The PDK used here is IHP SG13G2 with a modified .lib file: the timing, capacitance and power values were changed, while the .lef, .gds and wire RC files are unchanged. All results below are for the modified .lib, and differ from what the original PDK gives.

### src/rtl/stream_word_unpacker_pkg.sv
// Shared widths, derived lane geometry and FSM encoding for the word-to-key unpacker.
package stream_word_unpacker_pkg;

  localparam int SORTW_DEF = 32;
  localparam int DRAMW_DEF = 64;
  localparam int ELEMS_DEF = DRAMW_DEF / SORTW_DEF;

  // Counter width that stays at least one bit for degenerate sizes.
  function automatic int lane_bits(input int elems);
    return (elems > 1) ? $clog2(elems) : 1;
  endfunction

  localparam int LANE_W_DEF     = lane_bits(ELEMS_DEF);
  localparam int UNIT_ELEMS_DEF = 4 * ELEMS_DEF;

  typedef enum logic [1:0] {
    IDLE  = 2'd0,
    EMIT  = 2'd1,
    STALL = 2'd2
  } state_t;

endpackage

### src/rtl/stream_word_unpacker_wbuf.sv
// Two-entry word FIFO: head is combinational from storage, full/empty/count from registered state only.
module unpack_wbuf #(
  parameter int W = 64
) (
  input  logic         clk,
  input  logic         rst_n,
  input  logic         enq,
  input  logic         deq,
  input  logic [W-1:0] din,
  output logic [W-1:0] head,
  output logic         empty,
  output logic         full,
  output logic [1:0]   count
);

  logic [W-1:0] mem [2];
  logic         wptr;
  logic         rptr;

  always_ff @(posedge clk) begin
    if (!rst_n) begin
      wptr  <= 1'b0;
      rptr  <= 1'b0;
      count <= 2'd0;
    end else begin
      if (enq) wptr <= ~wptr;
      if (deq) rptr <= ~rptr;
      case ({enq, deq})
        2'b10:   count <= count + 2'd1;
        2'b01:   count <= count - 2'd1;
        default: count <= count;
      endcase
    end
  end

  // Storage is not reset; occupancy alone decides what is valid.
  always_ff @(posedge clk) begin
    if (enq) mem[wptr] <= din;
  end

  assign head  = mem[rptr];
  assign empty = (count == 2'd0);
  assign full  = count[1];

endmodule

### src/rtl/stream_word_unpacker.sv
// Serialises DRAMW words into SORTW keys (lane 0 first), one key per cycle, with per-unit last flag.
// Optional STREAM_UNPACK_ORDER_CHECK_EN adds a sticky in-unit descending-key detector on SORT_ERR.
module stream_word_unpacker
  import stream_word_unpacker_pkg::*;
#(
  parameter int SORTW      = SORTW_DEF,
  parameter int DRAMW      = DRAMW_DEF,
  parameter int UNIT_ELEMS = UNIT_ELEMS_DEF
) (
  input  logic             CLK,
  input  logic             RST,
  input  logic [DRAMW-1:0] DIN,
  input  logic             DINV,
  output logic             DIN_RDY,
  output logic [SORTW-1:0] DOUT,
  output logic             DOUT_ENQ,
  input  logic             DOUT_FULL,
  output logic             DOUT_LAST,
  output logic             SORT_ERR
);

  localparam int ELEMS  = DRAMW / SORTW;
  localparam int LANE_W = lane_bits(ELEMS);
  localparam int UCNT_W = lane_bits(UNIT_ELEMS);

  logic [DRAMW-1:0]  head;
  logic              buf_empty;
  logic              buf_full;
  logic [1:0]        buf_count;
  logic              accept;
  logic              issue;
  logic              pop;
  logic [LANE_W-1:0] lane;
  logic              lane_last;
  logic [UCNT_W-1:0] ucnt;
  logic              ucnt_last;
  logic [SORTW-1:0]  key;
  state_t            state_q;
  state_t            state_d;

  assign DIN_RDY   = !buf_full;
  assign accept    = DINV && !buf_full;
  assign issue     = !buf_empty && !DOUT_FULL;
  assign lane_last = (lane == LANE_W'(ELEMS - 1));
  assign ucnt_last = (ucnt == UCNT_W'(UNIT_ELEMS - 1));
  assign pop       = issue && lane_last;

  unpack_wbuf #(.W(DRAMW)) u_wbuf (
    .clk   (CLK),
    .rst_n (RST),
    .enq   (accept),
    .deq   (pop),
    .din   (DIN),
    .head  (head),
    .empty (buf_empty),
    .full  (buf_full),
    .count (buf_count)
  );

  always_comb begin
    key = '0;
    for (int k = 0; k < ELEMS; k++) begin
      if (lane == LANE_W'(k)) key = head[k*SORTW +: SORTW];
    end
  end

  always_ff @(posedge CLK) begin
    if (!RST) begin
      state_q <= IDLE;
      lane    <= '0;
      ucnt    <= '0;
    end else begin
      state_q <= state_d;
      if (issue) begin
        lane <= lane_last ? '0 : lane + LANE_W'(1);
        ucnt <= ucnt_last ? '0 : ucnt + UCNT_W'(1);
      end
    end
  end

  always_comb begin
    state_d = state_q;
    case (state_q)
      IDLE:    if (accept) state_d = EMIT;
      EMIT: begin
        if (DOUT_FULL)
          state_d = STALL;
        else if (pop && buf_count == 2'd1 && !accept)
          state_d = IDLE;
      end
      STALL:   if (!DOUT_FULL) state_d = EMIT;
      default: state_d = IDLE;
    endcase
  end

  always_ff @(posedge CLK) begin
    if (!RST) begin
      DOUT      <= '0;
      DOUT_ENQ  <= 1'b0;
      DOUT_LAST <= 1'b0;
    end else begin
      DOUT_ENQ  <= issue;
      DOUT_LAST <= issue && ucnt_last;
      if (issue) DOUT <= key;
    end
  end

`ifdef STREAM_UNPACK_ORDER_CHECK_EN
  logic [SORTW-1:0] prev_key;
  logic             sort_err_q;

  // The first key of a unit (ucnt == 0) starts a fresh ordering run.
  always_ff @(posedge CLK) begin
    if (!RST) begin
      prev_key   <= '0;
      sort_err_q <= 1'b0;
    end else if (issue) begin
      prev_key <= key;
      if (ucnt != '0 && key < prev_key) sort_err_q <= 1'b1;
    end
  end

  assign SORT_ERR = sort_err_q;
`else
  assign SORT_ERR = 1'b0;
`endif

endmodule

### config.mk
export PLATFORM = ihp-sg13g2
export DESIGN_NAME = stream_word_unpacker
export DESIGN_NICKNAME = d
export VERILOG_FILES = /design/src/rtl/stream_word_unpacker_pkg.sv /design/src/rtl/stream_word_unpacker_wbuf.sv /design/src/rtl/stream_word_unpacker.sv
export SDC_FILE = /design/constraint.sdc
export NUM_CORES = 1
export LEC_CHECK = 0
export CAP_MARGIN = 20
export CORE_MARGIN = 20
export CORE_UTILIZATION = 45
export CTS_BUF_LIST = sg13g2_buf_4 sg13g2_buf_8
export CTS_CLUSTER_DIAMETER = 50
export CTS_CLUSTER_SIZE = 8
export DETAILED_ROUTE_END_ITERATION = 12
export DONT_BUFFER_PORTS = 1
export LIB_FILES = /design/modified/sg13g2_stdcell_typ_1p20V_25C.lib
export PLACE_DENSITY_LB_ADDON = 0.1
export SETUP_SLACK_MARGIN = 0.3
export SLEW_MARGIN = 40
export SYNTH_ARGS = -nofsm -noshare
export SYNTH_HDL_FRONTEND = slang
export SYNTH_SLANG_ARGS = --single-unit
### constraint.sdc
create_clock -name CLK -period 2.01 [get_ports CLK]
set_input_delay 0.402 -clock CLK [delete_from_list [all_inputs] [get_ports CLK]]
set_output_delay 0.402 -clock CLK [all_outputs]
set_load 0.1 [all_outputs]
### ihp-sg13g2_excerpts/config.mk
# Excerpt of ihp-sg13g2/config.mk
# A value set with ?= is a default, which the design's own settings replace.
export DONT_USE_CELLS += \
sg13g2_lgcp_1 \
sg13g2_sighold \
sg13g2_slgcp_1 \
sg13g2_dfrbp_2
export IO_PLACER_V ?= Metal2
export IO_PLACER_H ?= Metal3
export MIN_ROUTING_LAYER    ?= Metal2
export MAX_ROUTING_LAYER    ?= Metal5
### ihp-sg13g2_excerpts/tech.lef
# Excerpt of ihp-sg13g2/lef/sg13g2_tech.lef
LAYER Metal1
  TYPE ROUTING ;
  DIRECTION HORIZONTAL ;
  PITCH 0.42 ;
  WIDTH 0.16 ;
END Metal1
LAYER Metal2
  TYPE ROUTING ;
  DIRECTION VERTICAL ;
  PITCH 0.48 ;
  WIDTH 0.20 ;
END Metal2
LAYER Metal3
  TYPE ROUTING ;
  DIRECTION HORIZONTAL ;
  PITCH 0.42 ;
  WIDTH 0.20 ;
END Metal3
LAYER Metal4
  TYPE ROUTING ;
  DIRECTION VERTICAL ;
  PITCH 0.48 ;
  WIDTH 0.20 ;
END Metal4
LAYER Metal5
  TYPE ROUTING ;
  DIRECTION HORIZONTAL ;
  PITCH 0.42 ;
  WIDTH 0.20 ;
END Metal5
# Excerpt of ihp-sg13g2/lef/sg13g2_stdcell.lef
SITE CoreSite
  CLASS CORE ;
  SIZE 0.48 BY 3.78 ;
END CoreSite
### ihp-sg13g2_excerpts/setRC.tcl
# Excerpt of ihp-sg13g2/setRC.tcl
# Resistance in kohm and capacitance in pF, per um of wire. Final timing uses extracted values instead.
set_layer_rc -layer Metal2 -resistance 2.53519E-03 -capacitance 1.69121E-04
set_layer_rc -layer Metal3 -resistance 1.54329E-03 -capacitance 1.82832E-04
set_layer_rc -layer Metal4 -resistance 6.31424E-04 -capacitance 1.66454E-04
set_layer_rc -layer Metal5 -resistance 6.84051E-04 -capacitance 8.57431E-05
set_wire_rc -signal -resistance 2.07259E-03 -capacitance 1.73072E-04
set_wire_rc -clock -resistance 2.48603E-03 -capacitance 1.44812E-04
### ihp-sg13g2_excerpts/modified/cells.lib
/* modified .lib (not the original values) */
/* An excerpt, not the whole library; the values are the modified ones that the flow read. Cells:
   for some kinds of gate, the type with the most instances after synthesis of run 1. Some cells of
   the worst setup path after layout of run 1 are included. Some of that path's arcs have their
   delay table, with only the index points near the path's slews and loads. Of an arc's conditions,
   only those that set its delay on the path are kept. The other tables are samples, cut to their
   first index points. Everything else is left out. */
/* /design/modified/sg13g2_stdcell_typ_1p20V_25C.lib (modified) */
library (sg13g2_stdcell_typ_1p20V_25C) {
  delay_model : table_lookup;
  capacitive_load_unit (1,pf);
  leakage_power_unit : "1pW";
  time_unit : "1ns";
  voltage_unit : "1V";
  input_threshold_pct_fall : 50;
  input_threshold_pct_rise : 50;
  nom_voltage : 1.2;
  output_threshold_pct_fall : 50;
  output_threshold_pct_rise : 50;
  slew_lower_threshold_pct_fall : 20;
  slew_lower_threshold_pct_rise : 20;
  slew_upper_threshold_pct_fall : 80;
  slew_upper_threshold_pct_rise : 80;
  power_lut_template (POWER_7x7ds1) {
    variable_1 : input_transition_time;
    variable_2 : total_output_net_capacitance;
  }
  lu_table_template (TIMING_DELAY_7x7ds1) {
    variable_1 : input_net_transition;
    variable_2 : total_output_net_capacitance;
  }
  power_lut_template (passive_POWER_7x1ds1) {
    variable_1 : input_transition_time;
  }
  cell (sg13g2_a21o_1) {
    area : 12.7008;
    cell_leakage_power : 234.278;
    pin (X) {
      direction : "output";
      function : "((A1*A2)+B1)";
      max_capacitance : 0.3;
      timing () {
        related_pin : "A1";
        timing_sense : positive_unate;
        timing_type : combinational;
        cell_rise (TIMING_DELAY_7x7ds1) {
          index_1 ("0.0186, 0.0966");
          index_2 ("0.001, 0.0234, 0.039");
          values ( \
            "0.0961148, 0.180237, 0.232613", \
            "0.138805, 0.223076, 0.275427" \
          );
        }
      }
      internal_power () {
        related_pin : "B1";
        rise_power (POWER_7x7ds1) {
          index_1 ("0.0186, 0.0966");
          index_2 ("0.001, 0.0234, 0.039");
          values ( \
            "0.00626402, 0.0066811, 0.00668254", \
            "0.00590719, 0.00626116, 0.00639555" \
          );
        }
      }
    }
    pin (A1) {
      direction : "input";
      capacitance : 0.00233712;
      rise_capacitance : 0.00233058;
      fall_capacitance : 0.00234366;
    }
    pin (A2) {
      direction : "input";
      capacitance : 0.00241431;
      rise_capacitance : 0.0024522;
      fall_capacitance : 0.00237642;
    }
    pin (B1) {
      direction : "input";
      capacitance : 0.0022632;
      rise_capacitance : 0.00231853;
      fall_capacitance : 0.00220789;
    }
  }
  cell (sg13g2_and2_1) {
    area : 9.072;
    cell_leakage_power : 235.313;
    pin (X) {
      direction : "output";
      function : "(A*B)";
      max_capacitance : 0.3;
      timing () {
        related_pin : "A";
        timing_sense : positive_unate;
        timing_type : combinational;
        cell_rise (TIMING_DELAY_7x7ds1) {
          index_1 ("0.0186, 0.0966");
          index_2 ("0.001, 0.0234, 0.039");
          values ( \
            "0.0974573, 0.198571, 0.262814", \
            "0.144776, 0.24732, 0.311452" \
          );
        }
      }
    }
    pin (A) {
      direction : "input";
      capacitance : 0.00185607;
      rise_capacitance : 0.00185739;
      fall_capacitance : 0.00185474;
    }
    pin (B) {
      direction : "input";
      capacitance : 0.00185137;
      rise_capacitance : 0.00189033;
      fall_capacitance : 0.0018124;
    }
  }
  cell (sg13g2_buf_1) {
    area : 7.2576;
    pin (X) {
      direction : "output";
      function : "A";
      max_capacitance : 0.3;
      timing () {
        related_pin : "A";
        timing_sense : positive_unate;
        timing_type : combinational;
        cell_rise (TIMING_DELAY_7x7ds1) {
          index_1 ("0.0966, 0.174, 0.3294, 0.6408");
          index_2 ("0.039, 0.0648, 0.108");
          values ( \
            "0.283526, 0.389094, 0.565985", \
            "0.315084, 0.42083, 0.597484", \
            "0.361893, 0.467162, 0.643609", \
            "0.429412, 0.534546, 0.710338" \
          );
        }
      }
    }
    pin (A) {
      direction : "input";
      capacitance : 0.00181071;
      rise_capacitance : 0.00183418;
      fall_capacitance : 0.00178724;
    }
  }
  cell (sg13g2_buf_8) {
    area : 23.5872;
    cell_leakage_power : 1406.16;
    pin (X) {
      direction : "output";
      function : "A";
      max_capacitance : 2.4;
    }
    pin (A) {
      direction : "input";
      capacitance : 0.00685262;
      rise_capacitance : 0.00696708;
      fall_capacitance : 0.00673818;
    }
  }
  cell (sg13g2_dfrbpq_1) {
    area : 48.9888;
    cell_leakage_power : 1036.35;
    pin (Q) {
      direction : "output";
      function : "IQ";
      max_capacitance : 0.3;
      timing () {
        related_pin : "CLK";
        timing_sense : non_unate;
        timing_type : rising_edge;
        cell_fall (TIMING_DELAY_7x7ds1) {
          index_1 ("0.0186, 0.0966");
          index_2 ("0.001, 0.0234, 0.039");
          values ( \
            "0.203656, 0.276036, 0.321725", \
            "0.2533, 0.325846, 0.371716" \
          );
        }
      }
    }
    pin (CLK) {
      direction : "input";
      capacitance : 0.00224344;
      rise_capacitance : 0.00240517;
      fall_capacitance : 0.00205475;
      internal_power () {
        rise_power (passive_POWER_7x1ds1) {
          index_1 ("0.0186, 0.0966");
          values ( \
            "0.0152446, 0.0147115" \
          );
        }
      }
    }
    pin (D) {
      direction : "input";
      capacitance : 0.00114989;
      rise_capacitance : 0.00114172;
      fall_capacitance : 0.00115807;
    }
    pin (RESET_B) {
      direction : "input";
      capacitance : 0.00412019;
      rise_capacitance : 0.00412824;
      fall_capacitance : 0.00411349;
    }
    ff (IQ,IQN) {
      clear : "RESET_B'";
      clocked_on : "CLK";
      next_state : "D";
    }
  }
  cell (sg13g2_inv_1) {
    area : 5.4432;
    cell_leakage_power : 97.0249;
    pin (Y) {
      direction : "output";
      function : "!(A)";
      max_capacitance : 0.3;
      timing () {
        related_pin : "A";
        timing_sense : negative_unate;
        timing_type : combinational;
        cell_rise (TIMING_DELAY_7x7ds1) {
          index_1 ("0.0186, 0.0966");
          index_2 ("0.001, 0.0234, 0.039");
          values ( \
            "0.0263228, 0.108668, 0.164015", \
            "0.0509868, 0.163045, 0.220598" \
          );
        }
      }
    }
    pin (A) {
      direction : "input";
      capacitance : 0.00275275;
      rise_capacitance : 0.00280243;
      fall_capacitance : 0.00270308;
    }
  }
  cell (sg13g2_mux2_1) {
    area : 18.144;
    cell_leakage_power : 307.924;
    pin (X) {
      direction : "output";
      function : "(!S*A0)+(S*A1)";
      max_capacitance : 0.3;
      timing () {
        related_pin : "S";
        timing_sense : negative_unate;
        timing_type : combinational;
        when : "(A0 * !A1)";
        cell_fall (TIMING_DELAY_7x7ds1) {
          index_1 ("0.3294, 0.6408, 1.263");
          index_2 ("0.001, 0.0234, 0.039");
          values ( \
            "0.308819, 0.399873, 0.449964", \
            "0.370415, 0.461502, 0.511725", \
            "0.455728, 0.547806, 0.597975" \
          );
        }
      }
      internal_power () {
        related_pin : "S";
        rise_power (POWER_7x7ds1) {
          index_1 ("0.0186, 0.0966, 0.174");
          index_2 ("0.001, 0.0234, 0.039");
          values ( \
            "0.011346, 0.0118217, 0.0118561", \
            "0.0112318, 0.0116834, 0.0117564", \
            "0.0111928, 0.0115559, 0.0116329" \
          );
        }
      }
    }
    pin (A0) {
      direction : "input";
      capacitance : 0.00283616;
      rise_capacitance : 0.00287947;
      fall_capacitance : 0.00279284;
    }
    pin (A1) {
      direction : "input";
      capacitance : 0.0029423;
      rise_capacitance : 0.00298544;
      fall_capacitance : 0.00289917;
    }
    pin (S) {
      direction : "input";
      capacitance : 0.00515132;
      rise_capacitance : 0.00519852;
      fall_capacitance : 0.00510411;
    }
  }
  cell (sg13g2_nand2b_2) {
    area : 14.5152;
    pin (Y) {
      direction : "output";
      function : "!(!A_N*B)";
      max_capacitance : 0.6;
      timing () {
        related_pin : "A_N";
        timing_sense : positive_unate;
        timing_type : combinational;
        cell_fall (TIMING_DELAY_7x7ds1) {
          index_1 ("0.0966, 0.174");
          index_2 ("0.001, 0.0468");
          values ( \
            "0.165222, 0.305952", \
            "0.200528, 0.342989" \
          );
        }
      }
    }
    pin (A_N) {
      direction : "input";
      capacitance : 0.0020457;
      rise_capacitance : 0.00207584;
      fall_capacitance : 0.00201557;
    }
    pin (B) {
      direction : "input";
      capacitance : 0.00522256;
      rise_capacitance : 0.00530879;
      fall_capacitance : 0.00513633;
    }
  }
  cell (sg13g2_nand3_1) {
    area : 9.072;
    cell_leakage_power : 109.853;
    pin (Y) {
      direction : "output";
      function : "!(A*B*C)";
      max_capacitance : 0.3;
    }
    pin (A) {
      direction : "input";
      capacitance : 0.00267819;
      rise_capacitance : 0.00271164;
      fall_capacitance : 0.00264473;
    }
    pin (B) {
      direction : "input";
      capacitance : 0.00279883;
      rise_capacitance : 0.00289687;
      fall_capacitance : 0.00270079;
    }
    pin (C) {
      direction : "input";
      capacitance : 0.00277063;
      rise_capacitance : 0.00288323;
      fall_capacitance : 0.00265802;
    }
  }
  cell (sg13g2_nor2_1) {
    area : 7.2576;
    cell_leakage_power : 136.824;
    pin (Y) {
      direction : "output";
      function : "!(A+B)";
      max_capacitance : 0.3;
    }
    pin (A) {
      direction : "input";
      capacitance : 0.0022197;
      rise_capacitance : 0.00219889;
      fall_capacitance : 0.0022405;
    }
    pin (B) {
      direction : "input";
      capacitance : 0.00213091;
      rise_capacitance : 0.00218472;
      fall_capacitance : 0.0020771;
    }
  }
  cell (sg13g2_nor2_2) {
    area : 10.8864;
    pin (Y) {
      direction : "output";
      function : "!(A+B)";
      max_capacitance : 0.3;
      timing () {
        related_pin : "B";
        timing_sense : negative_unate;
        timing_type : combinational;
        cell_rise (TIMING_DELAY_7x7ds1) {
          index_1 ("0.0186, 0.0966");
          index_2 ("0.001, 0.0234, 0.039, 0.0648");
          values ( \
            "0.0375837, 0.120174, 0.17542, 0.265911", \
            "0.0624177, 0.161223, 0.217709, 0.308834" \
          );
        }
      }
    }
    pin (A) {
      direction : "input";
      capacitance : 0.00423642;
      rise_capacitance : 0.00420305;
      fall_capacitance : 0.0042698;
    }
    pin (B) {
      direction : "input";
      capacitance : 0.00409115;
      rise_capacitance : 0.00419832;
      fall_capacitance : 0.00398398;
    }
  }
  cell (sg13g2_o21ai_1) {
    area : 9.072;
    cell_leakage_power : 259.612;
    pin (Y) {
      direction : "output";
      function : "!((A1+A2)*B1)";
      max_capacitance : 0.3;
      timing () {
        related_pin : "A1";
        timing_sense : negative_unate;
        timing_type : combinational;
        cell_rise (TIMING_DELAY_7x7ds1) {
          index_1 ("0.0186, 0.0966");
          index_2 ("0.001, 0.0234");
          values ( \
            "0.062831, 0.210209", \
            "0.0896274, 0.24067" \
          );
        }
      }
    }
    pin (A1) {
      direction : "input";
      capacitance : 0.00259609;
      rise_capacitance : 0.00266742;
      fall_capacitance : 0.00252477;
    }
    pin (A2) {
      direction : "input";
      capacitance : 0.00257226;
      rise_capacitance : 0.00271621;
      fall_capacitance : 0.00242832;
    }
    pin (B1) {
      direction : "input";
      capacitance : 0.00247142;
      rise_capacitance : 0.00254071;
      fall_capacitance : 0.00240212;
    }
  }
  cell (sg13g2_or2_1) {
    area : 9.072;
    cell_leakage_power : 134.427;
    pin (X) {
      direction : "output";
      function : "(A+B)";
      max_capacitance : 0.3;
      timing () {
        related_pin : "A";
        timing_sense : positive_unate;
        timing_type : combinational;
        cell_rise (TIMING_DELAY_7x7ds1) {
          index_1 ("0.0186, 0.0966, 0.174");
          index_2 ("0.001, 0.0234");
          values ( \
            "0.072713, 0.15782", \
            "0.120654, 0.206436", \
            "0.151571, 0.238475" \
          );
        }
      }
    }
    pin (A) {
      direction : "input";
      capacitance : 0.00187625;
      rise_capacitance : 0.00186907;
      fall_capacitance : 0.00188342;
    }
    pin (B) {
      direction : "input";
      capacitance : 0.00174581;
      rise_capacitance : 0.00178521;
      fall_capacitance : 0.00170641;
    }
  }
  cell (sg13g2_tiehi) {
    area : 7.2576;
    cell_leakage_power : 130.649;
    pin (L_HI) {
      direction : "output";
      function : "1";
    }
  }
  cell (sg13g2_xnor2_1) {
    area : 14.5152;
    cell_leakage_power : 216.191;
    pin (Y) {
      direction : "output";
      function : "!(A^B)";
      max_capacitance : 0.3;
      timing () {
        related_pin : "A";
        timing_sense : non_unate;
        timing_type : combinational;
        cell_rise (TIMING_DELAY_7x7ds1) {
          index_1 ("0.0186, 0.0966");
          index_2 ("0.001, 0.0234");
          values ( \
            "0.0783304, 0.268438", \
            "0.11799, 0.31476" \
          );
        }
      }
    }
    pin (A) {
      direction : "input";
      capacitance : 0.00460987;
      rise_capacitance : 0.00463708;
      fall_capacitance : 0.00458265;
    }
    pin (B) {
      direction : "input";
      capacitance : 0.00417241;
      rise_capacitance : 0.00418988;
      fall_capacitance : 0.00415495;
    }
  }
}
# results with the modified .lib
; Word-level counts from Yosys, hierarchy flattened
; Memories as Yosys holds them, arrays and structs flattened. A register that Yosys moved wholly into a read port is not among the register bits.
; Index checks and enable logic that the tools add are counted.
[totals]
register_bits = 42
ramBits = 128
in_bits = 68
out_inout_bits = 36
elab_cells = 35
mem_count = 1
[op_classes]
add_sub_neg = 4
eq_ne = 3
n_mux = 8
bitwise_logic = 2
n_reduce_logical = 9
[mem_list]
columns = name, depth, width, rd, rd_clocked_by_memory_dff, wr, line
row1 = u_wbuf.mem, 2, 64, 1, 1, 1, stream_word_unpacker_wbuf.sv:16  ; logic [W-1:0] mem [2];
[op_table]
columns = operator, n
row1 = 32-bit 2-to-1 mux, 1
row2 = 1-bit 2-to-1 mux, 5
row3 = 1-bit logical AND, 4
row4 = 2-bit case mux with 2 select lines, 1
row5 = "3-bit by 1-bit adder with 3-bit output, second input constant", 1
row6 = "3-bit equality test, second input constant", 1
row7 = 1-bit logical NOT, 3
row8 = 3-bit 2-to-1 mux, 1
row9 = "2-bit by 1-bit adder with 2-bit output, second input constant", 1
row10 = "2-bit by 1-bit equality test with 1-bit output, second input constant", 1
row11 = "2-bit equality test, second input constant", 1
row12 = 2-bit logical NOT, 1
row13 = 1-bit NOT, 2
row14 = 2-bit nonzero test, 1
row15 = "2-bit by 1-bit subtractor with 2-bit output, second input constant", 1
row16 = "1-bit adder, second input constant", 1

; Logic depth before layout (Yosys ltp)
; Gate-level depths: netlist of run 1.
[logic_depth]
word_depth = 6
ltp_mapped = 7
mapped_depth_nobuf = 4

; Cells and area by module
; A second synthesis of run 1 with hierarchy kept.
[unflattened]
hier_cells = 573
hier_area_um2 = 14515.2
[modules_own_cells]
columns = mod, n_inst, cells_each, area_per_inst_um2, seq_area_each_um2
row1 = unpack_wbuf, 1, 366, 11024.3, 6515.5
row2 = stream_word_unpacker, 1, 207, 3490.9, 1861.6

; Least setup slack after synthesis of run 1
; No wires, ideal clock.
[synth_path]
path_type = reg2reg
from = register u_wbuf.count[1]
to = memory u_wbuf.mem[1][32]
setup_time_ps = 160
arrival_ps = 1278
t_required_ps = 1850
slack_ps = 572
stages_incl_launch_ff = 7
path_buffers = 3
synth_period_minus_slack_ps = 1438
cell_sequence = dfrbpq_1 > buf_8 > inv_2 > nand3_1 > buf_4 > buf_8 > mux2_1
[synth_between]
elab_chain_cells = 4
[synth_rtl]
columns = item, line
row1 = "start, declared", stream_word_unpacker_wbuf.sv:13  ; output logic [1:0] count
row2 = "start signal, assigned", stream_word_unpacker_wbuf.sv:29  ; 2'b10: count <= count + 2'd1;
row3 = "start signal, assigned", stream_word_unpacker_wbuf.sv:30  ; 2'b01: count <= count - 2'd1;
row4 = "start signal, assigned", stream_word_unpacker_wbuf.sv:31  ; default: count <= count;
row5 = 1-bit logical NOT, n/a
row6 = net DIN_RDY, stream_word_unpacker.sv:14  ; output logic DIN_RDY,
row7 = 1-bit logical AND, stream_word_unpacker.sv:42  ; assign accept = DINV && !buf_full;
row8 = 1-bit 2-to-1 mux, stream_word_unpacker_wbuf.sv:38  ; if (enq) mem[wptr] <= din;
row9 = 1-bit 2-to-1 mux (not written as such), stream_word_unpacker_wbuf.sv:38
row10 = "end, declared", stream_word_unpacker_wbuf.sv:16
; The timed path passes the listed nets, and every way through them passes these cells.

; Worst setup path in the final report of run 1
[layout_path]
from = register u_wbuf.count[1]
to = memory u_wbuf.mem[0][61]
[layout_between]
elab_chain_cells = 4
[layout_rtl]
columns = item, line
row1 = 1-bit logical NOT, stream_word_unpacker.sv:42
row2 = 1-bit logical AND, stream_word_unpacker.sv:42
row3 = 1-bit 2-to-1 mux, stream_word_unpacker_wbuf.sv:38
row4 = 1-bit 2-to-1 mux (not written as such), stream_word_unpacker_wbuf.sv:38
; No other way between the ends.

; The excerpt's cells in the synthesized netlist of run 1
[synth_cells_by_type]
columns = lib_cell, n, total_area_um2
row1 = dfrbpq_1, 171, 8377.1
row2 = mux2_1, 128, 2322.4
row3 = a21o_1, 33, 419.1
row4 = and2_1, 33, 299.4
row5 = buf_8, 17, 401.0
row6 = nor2_1, 12, 87.1
row7 = inv_1, 4, 21.8
row8 = xnor2_1, 3, 43.5
row9 = nand3_1, 3, 27.2
row10 = nor2_2, 2, 21.8
row11 = buf_1, 2, 14.5
row12 = nand2b_2, 1, 14.5
row13 = o21ai_1, 1, 9.1
row14 = or2_1, 1, 9.1
row15 = tiehi, 1, 7.3
row16 = types not in the excerpt (12), 56, 1729.1
row17 = total, 468, 13803.9

; Slew, load and delay along the final worst setup path of run 1
; With extracted wires. A load is pins plus wire; the timer also models wire resistance, so a delay can differ from the table's value at that load.
[layout_launch]
path_type = reg2reg
launch_clk_at_ns = 0.4490
[layout_arcs]
columns = lib_cell, pins, edges, wire_delay_in_ns, in_slew_ns, fanout, output_load_pF, arc_delay_ns, t_out_ns
row1 = dfrbpq_1, CLK->Q, rise->fall, 0.0000, 0.0390, 6, 0.0233, 0.2886, 0.7376
row2 = nand2b_2, A_N->Y, fall->fall, 0.0002, 0.1023, 5, 0.0197, 0.2252, 0.9630
row3 = nor2_2, B->Y, fall->rise, 0.0002, 0.0963, 7, 0.0373, 0.2106, 1.1739
row4 = buf_1, A->X, rise->rise, 0.0013, 0.2056, 7, 0.0635, 0.4237, 1.5990
row5 = mux2_1, S->X, rise->fall, 0.0022, 0.3859, 1, 0.0038, 0.3314, 1.9326
[layout_path_end]
arrival_ns = 1.9327
t_required_ns = 2.2992
slack_ns = 0.3665

# results with the modified .lib
==> metrics.txt, run 1 <==
Inserted Clock Buffers 49; final net count 790; number of tap cells added at floorplan 0; highest fanout seen on the critical path 7; number of max-fanout violations in the final report 1; VDD IR-drop max 9770 uV; clock root buffer sg13g2_buf_8; Cells after Synth 468; final slew viol count 0; vias per cell 5.52; CTS sink cnt 171; endpoints failing hold 0; initial antenna violation count 0; clock tree from TritonCTS built; total of endpoints with negative setup slack in the final report 0; outcome finished, violations left; number of remaining DRC errors 0; Syn. warnings 1; final wirelength 22700 um; detailed-placement wirelength estimate 17700 um; power density over the cells 768 nW/um2; die width 215 um; setup tns final 0 ns; number of buffers on the longest clock path 3; critical path depth in cells 4; Metal3 wire length 10500 um; Post-Route Skew 0.0116 ns; leading cell type by number of instances after synthesis sg13g2_dfrbpq_1; sum of Metal4 wire segment lengths after detailed routing 30 um; H-Tree Depth 5; r2r startpoint u_wbuf.count[1]; number of maximum-capacitance constraint violations 0; library cell occupying the most area in the post-synthesis netlist sg13g2_dfrbpq_1; post-DR wirelength/cell 31.1 um; Reg2Reg Capture Point u_wbuf.mem[0][61]; number of vias in the routed layout 4032; number of storage elements in the synthesis netlist 171; Global Route Usage Sum 0.0675; setup slack of the worst register-to-register path 0.37 ns; final critical delay including setup and external delays 1.64 ns; proportion of power drawn by combinational gates 0.091; cell class contributing the biggest share of worst-path delay simple AND/OR/NAND/NOR gates; layout filler cell count 1522; number of DRC violations after detailed-routing iteration 0 87; pin slew with the least headroom to its limit 0.623 ns; total die area 46300 um2; count of port buffers added during placement 0; hold crit path type in -> reg; fraction of the cycle the final worst path needs 0.818; top-area cell type share of the netlist area 0.607; internal power component 10.6 mW; share of layout cells above drive strength 1 0.112; cell area after synthesis 13800 um2; clock-pin slew reported for the worst setup and hold paths after clock tree synthesis 0.04 ns; largest net degree at the start of global routing 17; starting density of the core 0.464; total of hold buffers inserted after clock tree synthesis 0; Netlist cell types 27; Area Growth Syn to Fin 16.0%; CP endpoint kind flip-flop; number of cells on the worst reg-to-reg path 4; Placer Congestion 0.502; top achievable clock speed 608 MHz; Core Box Area 29700 um2; cells along the critical path nand2b_2, nor2_2, buf_1, mux2_1; last element of the critical path u_wbuf.mem[0][61]; commonest cells in the synthesized netlist sg13g2_dfrbpq_1 (171), sg13g2_mux2_1 (128), sg13g2_a21o_1 (33), sg13g2_and2_1 (33), sg13g2_mux4_1 (32); sequential fraction of design power 0.680; data arrival at the endpoint of the critical path 1.93 ns; Clk network pwr share 0.228; source-to-sink clock delay at the later pin of the worst-skew pair 0.45 ns; wl on Metal2 12200 um; required arrival time at the worst endpoint 2.30 ns; Switching Fraction 0.136; Final Power 12.3 mW; number of nets with antenna violations after detailed routing 0; syn avg cell area 29.5 um2; number of buffers and inverters on the critical path 1; unrepaired setup endpoints after global routing true; number of global-route vias before repair 4529; crit start category flip-flop; maximum cell stage delay along the critical path 0.42 ns; share of synthesized area occupied by flip-flops and latches 0.607; Chip Height 215 um; global-route wire length before repair 34200 um; worst rel slew slack 0.752; failing checks max-fanout violations; switching component of the power 1.67 mW; number of rows in the core area 45; final global-route overflow total 0; Leak 2090 nW; start-to-end type of the worst setup path reg -> reg; startpoint of the worst setup timing path u_wbuf.count[1]; antenna fix cells 0; count of pins on the block boundary 104; main flop type after synthesis sg13g2_dfrbpq_1; DR pass1 iterations 4; cell type of the slowest stage on the worst timing path sg13g2_buf_1; most area-consuming cells after synthesis sg13g2_dfrbpq_1 (61%), sg13g2_mux2_1 (17%), sg13g2_mux4_1 (8.8%)
worst register-to-register path: stages (launching register included):
cell             delay (ns)
sg13g2_dfrbpq_1        0.29
sg13g2_nand2b_2        0.23
sg13g2_nor2_2          0.21
sg13g2_buf_1           0.43
sg13g2_mux2_1          0.33
power by group through the flow:
stage / clock network [mW] / logic, mW / registers [mW]
4_1_cts: 2.86 / 1.12 / 8.38
5_1_grt: 3.03 / 1.22 / 8.44
6_report: 2.81 / 1.12 / 8.36
3_5_place_dp: 0 / 1.11 / 8.45
3_3_place_gp: 0 / 1.09 / 8.43
2_1_floorplan: 0 / 1.08 / 8.32
final cells by class:
class                           instances  area [um2]  area share
Sequential cell                       171        8380       0.523
Multi-Input combinational cell        258        4580       0.286
Tie cell                              172        1250      0.0779
Clock buffer                           49        1160      0.0722
Timing Repair Buffer                   65         566      0.0353
Clock inverter                         11        59.9     0.00374
Inverter                                5        29.0     0.00181
state kept, by name, summed over array words and instances, names as in the netlist, named ones only:
signal        count
DOUT_ENQ          1
u_wbuf.mem      128
ucnt              3
u_wbuf.count      2
DOUT             32
DOUT_LAST         1
lane              1
u_wbuf.rptr       1
u_wbuf.wptr       1
metal layers:
metal,part of all wire,global-route usage,vias to the layer above
Metal5,0,0,-
Metal4,0.0013,0,0
Metal3,0.46,0.114,12
Metal2,0.54,0.161,1806
Metal1,-,-,2214
metrics by stage:
| stage | cells | cell area, um2 | utilization | hold WS [ns] | worst slack (ns) |
|---|---|---|---|---|---|
| floorplan | 638 | 15000 | - | 0.350 | 0.572 |
| global placement | 668 | 14700 | 0.495 | 0.368 | 0.276 |
| detailed placement | 668 | 14700 | 0.495 | 0.380 | 0.231 |
| CTS | 728 | 15900 | 0.536 | 0.0898 | 0.314 |
| global route | 731 | 16000 | 0.539 | 0.0736 | 0.270 |
| finish | 731 | 16000 | 0.539 | 0.120 | 0.367 |
timing repair:
| action | 4_1_cts | 5_1_grt |
|---|---|---|
| pin swaps | 0 | 2 |
| endpoints found under the setup margin | 2 | 86 |
| resized for setup | 2 | 14 |
| setup buffers | 0 | 3 |
| gates cloned | 0 | 0 |
cell families after synthesis:
family	count (synthesis)	synth area share
other	2	0.00105
AOI/OAI and AO/OA	36	0.0329
buffers and inverters	37	0.0603
and+or+nand+nor	56	0.0360
muxes	160	0.257
DFF	171	0.607
xor gates and xnor gates	6	0.00631
worst min-delay path by stage:
stage,cells after the start,from,slack (ns),to
3_3_place_gp,2,ucnt[2],0.37,DOUT_LAST
3_5_place_dp,2,ucnt[2],0.38,DOUT_LAST
5_1_grt,1,DIN[51],0.07,u_wbuf.mem[1][51]
4_1_cts,1,DIN[60],0.09,u_wbuf.mem[1][60]
2_1_floorplan,2,ucnt[2],0.35,DOUT_LAST
6_report,1,DIN[29],0.12,u_wbuf.mem[0][29]
layout by cell type, fill, tap and decap left out, types with 3 or more instances in the layout:
master,n
sg13g2_and2_1,33
sg13g2_buf_2,23
sg13g2_buf_4,5
sg13g2_nand3_1,3
sg13g2_inv_1,15
sg13g2_buf_1,36
sg13g2_xor2_1,3
sg13g2_nor2_1,12
sg13g2_xnor2_1,3
sg13g2_a21o_1,33
sg13g2_tiehi,171
sg13g2_mux4_1,32
sg13g2_buf_8,50
sg13g2_mux2_1,128
sg13g2_dfrbpq_1,171
Power figures use the tool's default switching activity.
==> run 2: changes to the inputs <==
--- a/config.mk
+++ b/config.mk
@@ -5,6 +5,7 @@
 export SDC_FILE = /design/constraint.sdc
 export NUM_CORES = 1
 export LEC_CHECK = 0
+export ABC_AREA = 1
 export CAP_MARGIN = 20
 export CORE_MARGIN = 20
 export CORE_UTILIZATION = 45
==> constraint.sdc (replaced) <==
create_clock -name CLK -period 1.7 [get_ports CLK]
set_input_delay 0.34 -clock CLK [delete_from_list [all_inputs] [get_ports CLK]]
set_output_delay 0.34 -clock CLK [all_outputs]
set_load 0.1 [all_outputs]
# results with the modified .lib
==> run 2 against run 1 <==
  * The run still ends with max-fanout violations unresolved
  * Critical path type unchanged
  * Setup slack got worse by 0.034 ns
  * Die area rose by 5.7%
  * Combinational power rose by 37%
==> metrics.txt, run 2 <==
die width 221 um; post-DR wirelength/cell 21.4 um; placed standard-cell area 16000 um2; share of synthesized area occupied by flip-flops and latches 0.567; H-Tree Depth 5; fraction of the cycle the final worst path needs 0.805; number of global-route vias before repair 6552; cell area after layout 19600 um2; top achievable clock speed 731 MHz; most common library cell in the layout ignoring fill and taps sg13g2_nand2_1; count of port buffers added during placement 0; detailed-placement wirelength estimate 21200 um; number of max-fanout violations in the final report 1; top-area cell type share of the netlist area 0.567; final slew viol count 0; most area-consuming cells after synthesis sg13g2_dfrbpq_1 (57%), sg13g2_o21ai_1 (12%), sg13g2_nand2_1 (11%); worst rel slew slack 0.886; library cell occupying the most area in the post-synthesis netlist sg13g2_dfrbpq_1; start-to-end type of the worst setup path reg -> reg; number of buffers on the longest clock path 3; number of tap cells added at floorplan 0; power density over the cells 708 nW/um2; cell area after synthesis 14800 um2; Post-Route Skew 0.00942 ns; source-to-sink clock delay at the later pin of the worst-skew pair 0.46 ns; share of layout cells above drive strength 1 0.136; number of maximum-capacitance constraint violations 0; layout filler cell count 1706; Chip Height 221 um; data arrival at the endpoint of the critical path 1.63 ns; total die area 48900 um2; vias per cell 4.86; setup slack of the worst register-to-register path 0.33 ns; CTS sink cnt 171; wl on Metal2 14300 um; final critical delay including setup and external delays 1.37 ns; Inserted Clock Buffers 49; setup tns final 0 ns; placed insts 1162; required arrival time at the worst endpoint 1.97 ns; leading cell type by number of instances after synthesis sg13g2_nand2_1; final global-route overflow total 0; Syn. warnings 1; final net count 1362; clock-pin slew reported for the worst setup and hold paths after clock tree synthesis 0.04 ns; number of storage elements in the synthesis netlist 171; syn avg cell area 16.1 um2; CP endpoint kind flip-flop; max reg flops 128; Core Box Area 32100 um2; Layout Cells excl Fill 1303; antenna fix cells 0; r2r startpoint u_wbuf.count[1]; clock tree from TritonCTS built; startpoint of the worst setup timing path u_wbuf.count[1]; crit start category flip-flop; commonest cells in the synthesized netlist sg13g2_nand2_1 (226), sg13g2_o21ai_1 (199), sg13g2_dfrbpq_1 (171); registers with the highest flip-flop counts u_wbuf.mem x128, DOUT x32, ucnt x3; Area Growth Syn to Fin 32.7%; pin slew with the least headroom to its limit 0.286 ns; initial antenna violation count 0; Global Route Usage Sum 0.0762; number of vias in the routed layout 6333; failing checks max-fanout violations; number of rows in the core area 47; unrepaired setup endpoints after global routing true; Leak 1990 nW; clock root buffer sg13g2_buf_8; final wirelength 27900 um; startpoint of the worst hold path DIN[55]; largest net degree at the start of global routing 17; Netlist cell types 20; Cells after Synth 917; highest fanout seen on the critical path 6; outcome finished, violations left; endpoints failing hold 0; Placer Congestion 0.492; DR pass1 iterations 4; hold crit path type in -> reg; top routing layer used Metal4; main flop type after synthesis sg13g2_dfrbpq_1; number of DRC violations after detailed-routing iteration 0 173; number of remaining DRC errors 0; WHS 0.0234 ns; number of nets with antenna violations after detailed routing 0; global-route wire length before repair 42300 um; VDD IR-drop max 8630 uV; Final Power 13.9 mW; Metal3 wire length 13500 um; total of endpoints with negative setup slack in the final report 0; count of pins on the block boundary 104; sum of Metal4 wire segment lengths after detailed routing 134 um; register bank with the most flops u_wbuf.mem; starting density of the core 0.459; commonest non-fill, non-tap cells in the layout sg13g2_nand2_1 (217), sg13g2_o21ai_1 (199), sg13g2_tiehi (171)
## run 2: changes by cell type after synthesis, sizes merged, moves of 32 or more
cell / delta
and2: -33
mux4: -32
a21oi: +66
nand2: +228
a21o: -33
inv: +131
mux2: -128
o21ai: +198
nor2b: +35
## run 2: routing by layer
metal   GRT usage  up-vias
Metal1          -     3606
Metal2      0.171     2698
Metal3      0.137       29
Metal4          0        0
Metal5          0        -
## run 2: worst paths after layout
kind	to	depth (start not counted)
worst max-delay path	u_wbuf.mem[1][58]	7
worst min-delay path	u_wbuf.mem[0][55]	2
worst max register to register	u_wbuf.mem[1][58]	7
worst min register to register	u_wbuf.mem[1][27]	2
## run 2: power by group
part / internal [mW] / switching [mW]
clock network: 2.30 / 1.05
registers: 8.80 / 0.199
logic: 0.739 / 0.789
total: 11.8 / 2.04
## run 2: cell type report
class / instances / area, um2 / share of cell area
Inverter: 136 / 751 / 0.0383
Sequential cell: 171 / 8390 / 0.428
Tie cell: 172 / 1250 / 0.0637
Timing Repair Buffer: 216 / 3410 / 0.174
Multi-Input combinational cell: 548 / 4580 / 0.234
Clock buffer: 49 / 1160 / 0.0590
Clock inverter: 11 / 59.9 / 0.00306
## run 2: worst max-delay path, stage by stage (launching register included)
cell and delay (ns):
sg13g2_dfrbpq_2 0.27, sg13g2_inv_4 0.04, sg13g2_nand2_2 0.12, sg13g2_inv_4 0.06, sg13g2_nand2_2 0.21, sg13g2_buf_8 0.24
sg13g2_buf_16 0.14, sg13g2_o21ai_1 0.11
## run 2: per-stage QoR
| stage | utilization | worst slack (ns) |
|---|---|---|
| final | 0.610 | 0.332 |
| after detailed placement | 0.496 | 0.0401 |
| after floorplan | - | 0.426 |
| after CTS | 0.577 | 0.230 |
| after global routing | 0.610 | 0.241 |
| after global placement | 0.496 | 0.120 |
## run 2: logic make-up after synthesis
| kind of cell | share of synthesized area |
|---|---|
| other | 0.000983 |
| AND/OR/NAND/NOR | 0.144 |
| buffers and inverters | 0.124 |
| XOR/XNOR | 0.000983 |
| AO/OA/AOI/OAI | 0.163 |
| flip-flops | 0.567 |
## run 2: repair_timing
action                                  4_1_cts  5_1_grt
setup buffers                                 3        8
endpoints found under the hold margin       120        8
resized for setup                            91      122
pin swaps                                     0        3
endpoints found under the setup margin      160      165
hold buffers                                 63        7
==> run 3: changes to the inputs <==
--- a/config.mk
+++ b/config.mk
@@ -5,7 +5,7 @@
 export SDC_FILE = /design/constraint.sdc
 export NUM_CORES = 1
 export LEC_CHECK = 0
-export ABC_AREA = 1
+export ABC_AREA = 0
 export CAP_MARGIN = 20
 export CORE_MARGIN = 20
 export CORE_UTILIZATION = 45
==> constraint.sdc (replaced) <==
create_clock -name CLK -period 1.4 [get_ports CLK]
set_input_delay 0.28 -clock CLK [delete_from_list [all_inputs] [get_ports CLK]]
set_output_delay 0.28 -clock CLK [all_outputs]
set_load 0.1 [all_outputs]
# results with the modified .lib
==> run 3 against run 2 <==
  * The run still ends with max-fanout violations unresolved
  * Total power increased by 35%
  * Fmax increased by 0.45%
  * Die area decreased by 5.3%
==> metrics.txt, run 3 (synthesis gave the netlist of run 1 again) <==
count of port buffers added during placement 0; sum of Metal4 wire segment lengths after detailed routing 86 um; unrepaired setup endpoints after global routing true; outcome finished, violations left; final critical delay including setup and external delays 1.36 ns; hold crit path type in -> reg; final slew viol count 0; final net count 951; source-to-sink clock delay at the later pin of the worst-skew pair 0.45 ns; number of maximum-capacitance constraint violations 0; total of endpoints with negative setup slack in the final report 0; H-Tree Depth 5; die width 215 um; Post-Route Skew 0.00887 ns; largest net degree at the start of global routing 17; DR pass1 iterations 4; pin slew with the least headroom to its limit 0.288 ns; Chip Height 215 um; number of DRC violations after detailed-routing iteration 0 146; crit start category flip-flop; power density over the cells 897 nW/um2; number of vias in the routed layout 4550; Placer Congestion 0.500; failing checks max-fanout violations; initial antenna violation count 0; starting density of the core 0.464; number of remaining DRC errors 0; final global-route overflow total 0; global-route wire length before repair 37200 um; max reg flops 128; register bank with the most flops u_wbuf.mem; commonest non-fill, non-tap cells in the layout sg13g2_tiehi (171), sg13g2_dfrbpq_1 (133), sg13g2_mux2_1 (128); data arrival at the endpoint of the critical path 1.64 ns; Global Route Usage Sum 0.0716; CP endpoint kind flip-flop; top achievable clock speed 734 MHz; number of rows in the core area 45; wl on Metal2 14300 um; number of buffers on the longest clock path 3; Core Box Area 29700 um2; most common library cell in the layout ignoring fill and taps sg13g2_tiehi; highest fanout seen on the critical path 3; number of global-route vias before repair 5130; start-to-end type of the worst setup path reg -> reg; number of nets with antenna violations after detailed routing 0; Inserted Clock Buffers 49; number of max-fanout violations in the final report 1; setup tns final 0 ns; Metal3 wire length 10800 um; registers with the highest flip-flop counts u_wbuf.mem x128, DOUT x32, ucnt x3; clock-pin slew reported for the worst setup and hold paths after clock tree synthesis 0.04 ns; detailed-placement wirelength estimate 17500 um; endpoints failing hold 0; number of tap cells added at floorplan 0; clock tree from TritonCTS built; share of layout cells above drive strength 1 0.229; required arrival time at the worst endpoint 1.68 ns; VDD IR-drop max 8360 uV; Area Growth Syn to Fin 51.5%; CTS sink cnt 171; final wirelength 25200 um; post-DR wirelength/cell 28.3 um; count of pins on the block boundary 104; fraction of the cycle the final worst path needs 0.973; Post-Route Utilization 0.704; worst rel slew slack 0.885; Leak 1700 nW; clock root buffer sg13g2_buf_8; total die area 46300 um2; antenna fix cells 0; vias per cell 5.10
run 3: cell types whose count changed in the layout (fill, tap and decap cells not counted), moves of 34 or more:
| cell | delta |
|---|---|
| sg13g2_nand2_1 | -217 |
| sg13g2_o21ai_1 | -198 |
| sg13g2_inv_1 | -130 |
| sg13g2_mux2_1 | +128 |
| sg13g2_a21oi_1 | -66 |
| sg13g2_buf_16 | +64 |
| sg13g2_nor2b_1 | -34 |
run 3: area by class of cell:
class                      count  area (um2)
fill                        1154        8800
sequential                   171        8450
timing repair buffer         226        5360
multi-input combinational    258        4600
tie                          172        1250
clock buffer                  49        1160
clock inverter                11        59.9
inverter                       5        39.9
run 3: worst max-delay path: stages, from the launching register on:
cell and delay (ns):
sg13g2_dfrbpq_2 0.28, sg13g2_buf_8 0.13, sg13g2_buf_8 0.10, sg13g2_or2_1 0.14, sg13g2_buf_1 0.14, sg13g2_nand3_1 0.13, sg13g2_xor2_1 0.19, sg13g2_nor2_1 0.09
run 3: path summary, 6_finish.rpt:
check	startpoint	end	slack [ns]	cells after the start
max	u_wbuf.count[1]	ucnt[1]	0.04	7
min	DIN[60]	u_wbuf.mem[0][60]	0.03	1
max reg2reg	u_wbuf.count[1]	ucnt[1]	0.04	7
min reg2reg	ucnt[2]	DOUT_LAST	0.39	2
run 3: report_power, final:
part / internal [mW] / total [mW] / switching [mW]
sequential: 11.3 / 11.8 / 0.467
clock: 2.79 / 4.05 / 1.26
combinational: 2.05 / 2.93 / 0.878
total: 16.2 / 18.8 / 2.61
run 3: metal layers:
layer | GRT usage | share of wire | vias to the layer above
Metal1 | - | - | 2533
Metal2 | 0.179 | 0.57 | 2000
Metal3 | 0.115 | 0.43 | 17
Metal4 | 0 | 0.0034 | 0
Metal5 | 0 | 0 | -
run 3: stage by stage:
stage	cell area (um2)	worst slack (ns)	cells	power [mW]	hold WS (ns)
detailed placement	15100	-0.201	710	13.8	0.375
floorplan	15300	0.110	638	13.5	0.350
global route	20900	-0.0525	892	19.3	-0.000201
CTS	20200	0.00928	866	18.7	0.000322
finish	20900	0.0383	892	18.8	0.0288
global placement	15100	-0.205	710	13.7	0.369
run 3: repair_timing:
item	CTS	global route
setup buffers	34	15
resized for setup	277	39
endpoints found under the hold margin	113	12
pin swaps	7	16
setup endpoints to repair	205	206
hold buffers	62	11
